## src/rtl/ntt_job_sequencer.sv

```systemverilog
// ntt_job_sequencer: moves one transform job through an ntt_engine.
// Coefficients stream in and are written through the engine rw port.
// The sequencer then pulses start and waits for done, guarded by a watchdog.
// Results are read back one word at a time and streamed out, with the final
// word tagged by out_last.
module ntt_job_sequencer #(
    parameter int N_LOG       = 3,
    parameter int N           = 2 ** N_LOG,
    parameter int TIMEOUT_CYC = 1024,
    parameter int DATA_W      = 64
) (
    input  logic              clk,
    input  logic              rst,
    input  logic              in_valid,
    output logic              in_ready,
    input  logic [DATA_W-1:0] in_data,
    output logic              out_valid,
    input  logic              out_ready,
    output logic [DATA_W-1:0] out_data,
    output logic              out_last,
    output logic              busy,
    output logic              timeout_err,
    output logic [15:0]       job_count,
    output logic              eng_start,
    input  logic              eng_done,
    output logic              eng_rw_mode,
    output logic [N_LOG-1:0]  eng_rw_addr,
    output logic [DATA_W-1:0] eng_rw_data_in,
    input  logic [DATA_W-1:0] eng_rw_data_out
);

    localparam int WD_W = $clog2(TIMEOUT_CYC);
    localparam logic [N_LOG-1:0] LAST_IDX = N_LOG'(N - 1);
    localparam logic [WD_W-1:0]  WD_LAST  = WD_W'(TIMEOUT_CYC - 1);

    typedef enum logic [2:0] {
        S_IDLE,
        S_LOAD,
        S_START,
        S_WAIT,
        S_RD_ADDR,
        S_RD_CAP,
        S_OUT
    } state_t;

    state_t           state;
    logic [N_LOG-1:0] cnt;
    logic [WD_W-1:0]  wd;
    logic             in_fire;

    // in_ready is only high in IDLE/LOAD, so a write can only occur while
    // loading; cnt is 0 in IDLE, so it doubles as the write address there.
    assign in_fire        = in_valid & in_ready;
    assign eng_rw_mode    = in_fire;
    assign eng_rw_addr    = cnt;
    assign eng_rw_data_in = in_data;

    // Job FSM with registered handshake, status and engine-control outputs.
    always_ff @(posedge clk) begin
        if (rst) begin
            state       <= S_IDLE;
            cnt         <= '0;
            wd          <= '0;
            in_ready    <= 1'b1;
            busy        <= 1'b0;
            eng_start   <= 1'b0;
            out_valid   <= 1'b0;
            out_last    <= 1'b0;
            out_data    <= '0;
            job_count   <= '0;
            timeout_err <= 1'b0;
        end else begin
            eng_start <= 1'b0;
            if (in_fire) begin
                timeout_err <= 1'b0;
            end
            case (state)
                S_IDLE: begin
                    if (in_fire) begin
                        busy <= 1'b1;
                        if (N == 1) begin
                            state     <= S_START;
                            in_ready  <= 1'b0;
                            eng_start <= 1'b1;
                        end else begin
                            cnt   <= N_LOG'(1);
                            state <= S_LOAD;
                        end
                    end
                end
                S_LOAD: begin
                    if (in_fire) begin
                        if (cnt == LAST_IDX) begin
                            cnt       <= '0;
                            state     <= S_START;
                            in_ready  <= 1'b0;
                            eng_start <= 1'b1;
                        end else begin
                            cnt <= cnt + 1'b1;
                        end
                    end
                end
                S_START: begin
                    wd    <= '0;
                    state <= S_WAIT;
                end
                S_WAIT: begin
                    if (eng_done) begin
                        cnt   <= '0;
                        state <= S_RD_ADDR;
                    end else if (wd == WD_LAST) begin
                        // Watchdog abort: drop the job without emitting words.
                        timeout_err <= 1'b1;
                        cnt         <= '0;
                        busy        <= 1'b0;
                        in_ready    <= 1'b1;
                        state       <= S_IDLE;
                    end else begin
                        wd <= wd + 1'b1;
                    end
                end
                S_RD_ADDR: begin
                    state <= S_RD_CAP;
                end
                S_RD_CAP: begin
                    // Engine read data is registered, so it is valid now.
                    out_data  <= eng_rw_data_out;
                    out_last  <= (cnt == LAST_IDX);
                    out_valid <= 1'b1;
                    state     <= S_OUT;
                end
                S_OUT: begin
                    if (out_ready) begin
                        out_valid <= 1'b0;
                        if (cnt == LAST_IDX) begin
                            job_count <= job_count + 16'd1;
                            cnt       <= '0;
                            busy      <= 1'b0;
                            in_ready  <= 1'b1;
                            state     <= S_IDLE;
                        end else begin
                            cnt   <= cnt + 1'b1;
                            state <= S_RD_ADDR;
                        end
                    end
                end
                default: begin
                    state <= S_IDLE;
                end
            endcase
        end
    end

endmodule

```

## config.mk

```make
export PLATFORM = asap7
export DESIGN_NAME = ntt_job_sequencer
export DESIGN_NICKNAME = d
export VERILOG_FILES = /design/src/rtl/ntt_job_sequencer.sv
export SDC_FILE = /design/constraint.sdc
export NUM_CORES = 1
export LEC_CHECK = 0
export ABC_CLOCK_PERIOD_IN_PS = 260
export BUFFER_PORTS_ARGS = -buffer_cell BUFx2_ASAP7_75t_R
export CORE_UTILIZATION = 43
export CORNER = TC
export CTS_CLUSTER_DIAMETER = 40
export DETAILED_ROUTE_END_ITERATION = 8
export GPL_ROUTABILITY_DRIVEN = 0
export PLACE_DENSITY_LB_ADDON = 0.05
export SETUP_SLACK_MARGIN = 20.0
export SYNTH_ARGS = -nofsm -noshare
export SYNTH_HDL_FRONTEND = slang
export SYNTH_SLANG_ARGS = --single-unit
```

## constraint.sdc

```tcl
# times in ps, capacitances in fF
create_clock -name clk -period 260 [get_ports clk]
set_input_delay 0 -clock clk [delete_from_list [all_inputs] [get_ports clk]]
set_output_delay 0 -clock clk [all_outputs]
set_load 1 [all_outputs]
```

==> results.yml, run 1 <==
yosys:
  synth_cell_types: 30
  yosysSeqAreaShare_pct: 41.9
  synth.avg_cell_area_um2: 0.122
  synthCells: 583
  synth_area_leaders: "DFFHQNx1 42%, OA211x2 12%, BUFx2 9.5%"
  mappedNetlistArea_um2: 71.0
  ys.flop_type: "DFFHQNx1"
  synth_top_area_cell: "DFFHQNx1"
  ys_warn_count: 1
  synth_top_area_share_pct: 41.9
  async_flop_share_pct: 0
  yosysMostFrequentCell: "INVx1"
  synth_seq_cells: 102
  synth_common_cells: "105 x INVx1, 102 x DFFHQNx1, 92 x BUFx2"
  syn-num-nets: 716
floorplan:
  boundaryPins: 287
  core_um2: 162
  initial_core_util_pct: 43.7
  dieWidth_um: 14.8
  row_count: 47
  die_y_um: 14.8
  dieArea_um2: 220
detailed_routing:
  num_vias: 6411
  antenna_left: 0
  wl_m3_um: 904
  drc_errors: 0
  drtIter0Drc: 73
  dr.pass1.iters: 4
  wl_m4_um: 151
  via_per_inst: 6.08
  m2Wirelength_um: 705
  wl_mm: 1.88
  post_drt_wl_per_cell_um: 1.78
layout:
  synthToLayoutAreaGrowth_pct: 56.3
  nets: 1088
  drive_gt1_share_pct: 67.3
  antenna_cells: 0
  fill_cells: 802
  final_util_pct: 68.3
worst_hold_path:
  hold_path_depth: 0
  hold_class: "input port to primary output"
pwr:
  p_leak_nw: 129
  power_mw: 1.01
  ir_drop_v: 0.00295
  power_density_nw_per_um2: 9060
critical_path:
  critPathTopFamily: "simple AND/OR/NAND/NOR gates"
  path_depth: 5
  worst_r2r_path_depth: 5
  critPathBufInv: 0
  slowest_stage: "DFFHQNx1"
  worstPathRequired_ps: 315
  cp-start-kind: "flip-flop"
  ff2ff_setup_slack_ps: -7
  endpoint_kind: "flip-flop"
  cp_data_arrival_time_ps: 322
  crit_top_cell: "OR5x1"
  crit_chain: "OR5x1 -> OR5x1 -> OR4x1 -> XNOR2x2 -> AND2x2"
  worstPathMaxFanout: 4
  slowest_delay_ps: 59
  crit_type: "flip-flop to flip-flop"
clock_tree:
  cts_tree: "built"
  htree_levels: 3
  cts_made_buffers: 9
  cts.root.buffer_cell: "BUFx4"
  path_clk_slew_ps: 30
  cts_buffer_depth: 2
  clock_latency_ps: 66
  cts_sinks: 102
timing:
  timing.hold.ws_ps: 0.0205
  drv_slew: 0
  fin_ws_ps: -6.54
  setup_viol: 11
  worstMarginPinSlew_ps: 124
  finalCriticalPeriod_ps: 267
  rsz0062_at_grt: "true"
  fmax_mhz: 3750
  fin_crit_sh_pct: 103
  max_slew_margin_pct: 61.1
  hold_viol: 0
  setup-tns-final_ps: -34.0
  fin_skew_ps: 4.43
flow_run:
  drv_cap: 0
outcome:
  violations: "setup timing"
  status: "complete, but fails checks"
place:
  pre_cts_slack_ps: -8.59
  io_buffers: 158
  dp_hpwl_mm: 1.18
grt:
  grt_use_total_pct: 9.73
  grt_max_degree: 35
  grt_pass1_vias: 6049
  grt_pass1_wl_mm: 2.85
  grt-ovfl-total: 0
-- logic make-up (layout without fill, tap and decap cells) --
family | count (synthesis) | in the layout | synth area share (%)
xor gates and xnor gates | 8 | 8 | 1.85
and+or+nand+nor | 151 | 151 | 19.2
AOI/OAI and AO/OA | 120 | 120 | 20.3
buffers and inverters | 202 | 579 | 16.7
DFF | 102 | 102 | 41.9
-- per-stage QoR --
stage	cells	area [µm²]
2_1_floorplan	583	73.5
3_3_place_gp	807	86.8
3_5_place_dp	807	86.8
4_1_cts	1012	107
5_1_grt	1054	111
6_report	1054	111
-- layer usage --
metal | vias to the layer above | global-route usage [%] | part of all wire, %
M5 | 38 | 3.83 | 5.8
M6 | 0 | 0.574 | 0.43
M7 | - | 0 | 0
M2 | 3280 | 21.6 | 38
M3 | 352 | 19.1 | 48
M1 | 2569 | - | -
M4 | 172 | 2.50 | 8.0
-- flip-flops by register name (all words and copies together) (netlist names) --
register,flops
eng_rw_addr,3
out_last,1
timeout_err,1
out_valid,1
eng_start,1
state,3
busy,1
out_data,64
in_ready,1
job_count,16
wd,10
-- cell type report --
type	instances	area, µm²	share of cell area (%)
inverters	105	4.67	4.21
multi-input cells	279	33.1	29.9
repair buffers	458	38.4	34.6
clock buffers	13	2.07	1.87
flip-flops and latches	102	29.7	26.8
clock inverters	3	0.219	0.197
well taps	94	2.74	2.47
-- cells in the final DEF, fill, tap and decap left out, types with 2 or more instances in the layout --
| cell | instances |
|---|---|
| OR4x1 | 8 |
| BUFx6f | 26 |
| OAI21x1 | 13 |
| XNOR2x1 | 2 |
| NAND2x2 | 57 |
| INVx2 | 2 |
| INVx1 | 102 |
| OA211x2 | 74 |
| BUFx24 | 2 |
| AND3x4 | 2 |
| AOI21x1 | 10 |
| OR2x2 | 8 |
| AO31x2 | 3 |
| AO21x1 | 11 |
| XNOR2x2 | 5 |
| NAND2x1 | 17 |
| AND3x1 | 12 |
| BUFx4 | 14 |
| AND3x2 | 2 |
| BUFx12f | 11 |
| BUFx3 | 56 |
| INVx3 | 3 |
| BUFx2 | 360 |
| DFFHQNx1 | 102 |
| OA21x2 | 2 |
| OR5x1 | 6 |
| OR3x1 | 13 |
| AOI221x1 | 2 |
| AOI211x1 | 3 |
| NOR2x1 | 8 |
| AND4x1 | 2 |
| AND2x2 | 13 |
-- report_power, final --
group | switching, mW | internal, mW
registers | 0.00681 | 0.474
clock network | 0.159 | 0.164
logic | 0.0804 | 0.121
-- worst paths after layout --
kind	end	start
max	job_count[10]	job_count[4]
max reg2reg	job_count[10]	job_count[4]
min reg2reg	busy	busy
min	eng_rw_data_in[18]	in_data[18]
-- timing repair --
action                     4_1_cts  5_1_grt
setup endpoints to repair       92       96
cloned                           9        0
gates resized for setup         72       10
pin swaps                       51       30
setup buffers                   11       10
hold buffers                   169       32
hold endpoints to repair        77       32
(Power assumes the default switching activity.)
==> run 2: changes to the inputs <==
==> constraint.sdc (replaced) <==
# times in ps, capacitances in fF
create_clock -name clk -period 260 [get_ports clk]
set_input_delay 13 -clock clk [delete_from_list [all_inputs] [get_ports clk]]
set_output_delay 13 -clock clk [all_outputs]
set_load 1 [all_outputs]
==> run 2 against run 1 <==
Net effect: critical path type unchanged; die area stayed put; clock skew rose by 0.60 ps; critical path depth stayed put; largest cell class is now multi-input combinational cells; register-to-register slack lost 9.8 ps; hold slack improved by 3.6 ps; sequential share of layout area is 1.4 points higher; combinational power fell by 12%; maximum frequency fell by 3.5%; the run still ends with setup timing unresolved; count of clock-buffer cells in the layout increased by 1; wire length down 7.7%; non-clock buffer count down 69; global-route usage is 0.10 points lower.
==> results.yml, run 2 (same netlist as run 1, synthesis figures left out) <==
worst_hold_path:
  hold_class: "input port to flip-flop"
layout:
  instances_no_fill: 985
  most-common-layout-cells: "291 x BUFx2, 103 x INVx1, 102 x DFFHQNx1, 74 x OA211x2, 61 x NAND2x2"
  antenna_cells: 0
  largest-register: "out_data"
  final_common_cell: "BUFx2"
  drive_gt1_share_pct: 64.9
  largest_reg_flops: 64
  synthToLayoutAreaGrowth_pct: 48.3
  nets: 1019
  top_regs: "out_data x64, job_count x16, wd x10"
detailed_routing:
  num_vias: 6086
  post_drt_wl_per_cell_um: 1.76
  antenna_left: 0
  drtIter0Drc: 108
  dr.pass1.iters: 4
  wl_mm: 1.73
  drc_errors: 0
  via_per_inst: 6.18
pwr:
  internal_power_mw: 0.725
  combPwrFrac_pct: 18.5
  clockPowerShare_pct: 31.6
  p_leak_nw: 122
  ir_drop_v: 0.00329
  p_seq_share_pct: 49.9
  switching_power_mw: 0.238
  power_density_nw_per_um2: 9160
  p_sw_share_pct: 24.7
floorplan:
  dieArea_um2: 220
  core_um2: 162
  initial_core_util_pct: 43.7
  die_y_um: 14.8
  dieWidth_um: 14.8
  row_count: 47
  boundaryPins: 287
critical_path:
  crit_type: "flip-flop to flip-flop"
  cp-start-kind: "flip-flop"
  worstPathMaxFanout: 6
  cp_data_arrival_time_ps: 330
  worstPathRequired_ps: 314
  endpoint_kind: "flip-flop"
timing:
  fmax_mhz: 3620
  fin_ws_ps: -16.3
  hold_viol: 0
  fin_skew_ps: 5.04
  max_slew_margin_pct: 75.3
  finalCriticalPeriod_ps: 276
  fin_crit_sh_pct: 106
  setup_viol: 13
  worstMarginPinSlew_ps: 79.0
  rsz0062_at_grt: "true"
  drv_slew: 0
  setup-tns-final_ps: -76.6
clock_tree:
  cts.root.buffer_cell: "BUFx4"
  path_clk_slew_ps: 30
  cts_sinks: 102
  htree_levels: 3
  cts_tree: "built"
  cts_made_buffers: 9
  clock_latency_ps: 67
  cts_buffer_depth: 2
grt:
  grt_use_total_pct: 9.63
  grt_pass1_wl_mm: 2.81
  grt_pass1_vias: 6012
  grt_max_degree: 37
  grt-ovfl-total: 0
place:
  io_buffers: 158
  placed_cells: 805
  dp_hpwl_mm: 1.15
  pre_cts_slack_ps: -15.5
flow_run:
  drv_cap: 0
outcome:
  status: "complete, but fails checks"
  violations: "setup timing"
## run 2: stage by stage
step,util [%],hold WS [ps],power [mW],instance area (µm²)
CTS,64.4,2.34,0.963,105
floorplan,-,29.1,0.595,73.5
finish,64.8,3.63,0.964,105
detailed placement,53.1,26.0,0.625,86.3
global route,64.8,1.67,0.990,105
global placement,53.1,26.0,0.625,86.3
## run 2: critical path: stages, from the launching register on
cell and delay, ps:
DFFHQNx1 58, OR5x1 52, OR5x1 63, OR4x1 43, XNOR2x2 29, AND2x2 19
## run 2: layer usage
layer	global-route usage [%]	vias up	wire length, µm
M2	20.6	3108	653
M3	19.3	331	825
M6	0.574	0	8
M7	0	-	0
M1	-	2431	-
M4	2.80	178	147
M5	3.93	38	98
## run 2: final timing paths
kind / startpoint / to / slack (ps) / cells past startpoint
worst max register to register: job_count[4] / job_count[10] / -16 / 5
worst min-delay path: rst / state[2] / 4 / 4
worst min register to register: busy / busy / 53 / 1
worst max-delay path: job_count[4] / job_count[10] / -16 / 5
## run 2: repair_timing
action,4_1_cts,5_1_grt
cloned,13,0
setup endpoints to repair,96,99
hold endpoints to repair,81,0
resized for setup,77,7
pin swaps,54,18
hold buffers,134,0
setup buffers,11,6
## run 2: cell type report
cell class / count / area [µm²]
fillers: 801 / 57.2
flip-flops and latches: 102 / 29.7
repair buffers: 389 / 33.0
clock inverters: 2 / 0.190
well taps: 94 / 2.74
multi-input cells: 279 / 33.0
inverters: 105 / 4.65
clock buffers: 14 / 1.94
## run 2: power groups by stage
stage                     Combinational [mW]  Clock (mW)  Sequential, mW
after floorplan                       0.0940           0           0.501
after global placement                 0.124           0           0.501
after detailed placement               0.124           0           0.501
after CTS                              0.172       0.310           0.481
after global routing                   0.186       0.323           0.481
final                                  0.178       0.305           0.481
==> run 3: changes to the inputs <==
--- a/config.mk
+++ b/config.mk
@@ -13,6 +13,7 @@
 export DETAILED_ROUTE_END_ITERATION = 8
 export GPL_ROUTABILITY_DRIVEN = 0
 export PLACE_DENSITY_LB_ADDON = 0.05
+export RECOVER_POWER = 100
 export SETUP_SLACK_MARGIN = 20.0
 export SYNTH_ARGS = -nofsm -noshare
 export SYNTH_HDL_FRONTEND = slang
==> run 3 against run 2 <==
Net effect: highest routed layer unchanged; largest power group unchanged; power down 0.11%; hold slack got worse by 0.28 ps; non-clock buffer count unchanged; sequential cell count unchanged; the flow still finishes with violations (setup timing).
==> results.yml, run 3 (same netlist as run 1, synthesis figures left out) <==
outcome:
  status: "complete, but fails checks"
  violations: "setup timing"
pwr:
  internal_power_mw: 0.725
  combPwrFrac_pct: 18.4
  ir_drop_v: 0.00328
  power_density_nw_per_um2: 9180
  clockPowerShare_pct: 31.6
  switching_power_mw: 0.238
  p_leak_nw: 121
  power_mw: 0.963
  p_sw_share_pct: 24.7
  p_seq_share_pct: 49.9
place:
  io_buffers: 158
  dp_hpwl_mm: 1.15
  placed_cells: 805
  pre_cts_slack_ps: -15.5
grt:
  grt_use_total_pct: 9.63
  grt_pass1_vias: 6012
  grt_max_degree: 37
  grt-ovfl-total: 0
  grt_pass1_wl_mm: 2.81
layout:
  top_regs: "out_data x64, job_count x16, wd x10"
  final_common_cell: "BUFx2"
  fill_cells: 815
  largest_reg_flops: 64
  synthToLayoutAreaGrowth_pct: 47.8
  antenna_cells: 0
  drive_gt1_share_pct: 64.6
  instances_no_fill: 985
  final_util_pct: 64.6
  largest-register: "out_data"
  nets: 1019
  most-common-layout-cells: "306 x BUFx2, 103 x INVx1, 102 x DFFHQNx1, 74 x OA211x2, 61 x NAND2x2"
critical_path:
  crit_top_cell: "OR5x1"
  critPathBufInv: 0
  crit_chain: "OR5x1 -> OR5x1 -> OR4x1 -> XNOR2x2 -> AND2x2"
  crit_type: "flip-flop to flip-flop"
  worstPathMaxFanout: 6
  critPathTopFamily: "simple AND/OR/NAND/NOR gates"
  slowest_delay_ps: 63
  slowest_stage: "OR5x1"
  crit_start: "job_count[4]"
  cp_data_arrival_time_ps: 331
  worstPathRequired_ps: 314
  cp-start-kind: "flip-flop"
  rr_startpoint: "job_count[4]"
  endpoint_kind: "flip-flop"
floorplan:
  dieWidth_um: 14.8
  dieArea_um2: 220
  core_um2: 162
  boundaryPins: 287
  row_count: 47
  die_y_um: 14.8
  initial_core_util_pct: 43.7
timing:
  rsz0062_at_grt: "true"
  timing.hold.ws_ps: 3.35
  fin_crit_sh_pct: 106
  finalCriticalPeriod_ps: 277
  fmax_mhz: 3620
  fin_ws_ps: -16.6
  fin_skew_ps: 5.11
  max_slew_margin_pct: 74.3
  hold_viol: 0
  setup_viol: 74
  drv_slew: 0
  worstMarginPinSlew_ps: 82.1
detailed_routing:
  num_vias: 6054
  drc_errors: 0
  highest_layer: "M6"
  wl_m3_um: 827
  via_per_inst: 6.15
  wl_m4_um: 144
  antenna_left: 0
  post_drt_wl_per_cell_um: 1.76
  wl_mm: 1.73
  drtIter0Drc: 105
  dr.pass1.iters: 4
  m2Wirelength_um: 653
worst_hold_path:
  min_from: "rst"
  hold_class: "input port to flip-flop"
clock_tree:
  cts_buffer_depth: 2
  htree_levels: 3
  cts_sinks: 102
  cts.root.buffer_cell: "BUFx4"
  cts_tree: "built"
  cts_made_buffers: 9
  clock_latency_ps: 67
  path_clk_slew_ps: 30
flow_run:
  drv_cap: 0
run 3: layer usage:
layer  vias to the layer above  global-route usage [%]
M7                           -                       0
M6                           0                   0.574
M5                          38                    3.93
M4                         178                    2.80
M3                         336                    19.3
M2                        3070                    20.6
M1                        2432                       -
run 3: power by group through the flow:
stage | combinational, mW | clock, mW | sequential [mW]
final | 0.177 | 0.305 | 0.481
after global routing | 0.185 | 0.323 | 0.481
after CTS | 0.172 | 0.310 | 0.481
after detailed placement | 0.124 | 0 | 0.501
after global placement | 0.124 | 0 | 0.501
after floorplan | 0.0940 | 0 | 0.501
run 3: per-stage QoR:
step	TNS, ps	instance area, µm²
finish	-513	105
global route	-1124	105
CTS	-74.8	105
detailed placement	-77.1	86.3
global placement	-45.0	86.3
floorplan	-317	73.5
run 3: worst reg2reg max path, stage by stage, from the launching register on:
cell,delay [ps]
DFFHQNx1,58
OR5x1,52
OR5x1,63
OR4x1,44
XNOR2x2,29
AND2x2,19
run 3: cell type report:
cell class | count | area [µm²] | area share [%]
tap | 94 | 2.74 | 2.61
inverter | 105 | 4.65 | 4.43
multi-input combinational | 279 | 33.0 | 31.4
clock inverter | 2 | 0.190 | 0.181
sequential | 102 | 29.7 | 28.4
timing repair buffer | 389 | 32.6 | 31.1
clock buffer | 14 | 1.94 | 1.85
run 3: final timing paths:
check / endpoint / slack [ps] / cells after the start
setup / recovery: job_count[10] / -17 / 5
hold / removal: state[2] / 3 / 4
setup reg to reg: job_count[10] / -17 / 5
hold reg to reg: busy / 53 / 1
run 3: timing repair:
item	in CTS	in global routing
pin swaps	54	18
endpoints found under the hold margin	81	0
setup buffers	11	6
setup endpoints to repair	96	99
gates resized for setup	77	7
cloned	13	0
hold buffers	134	0
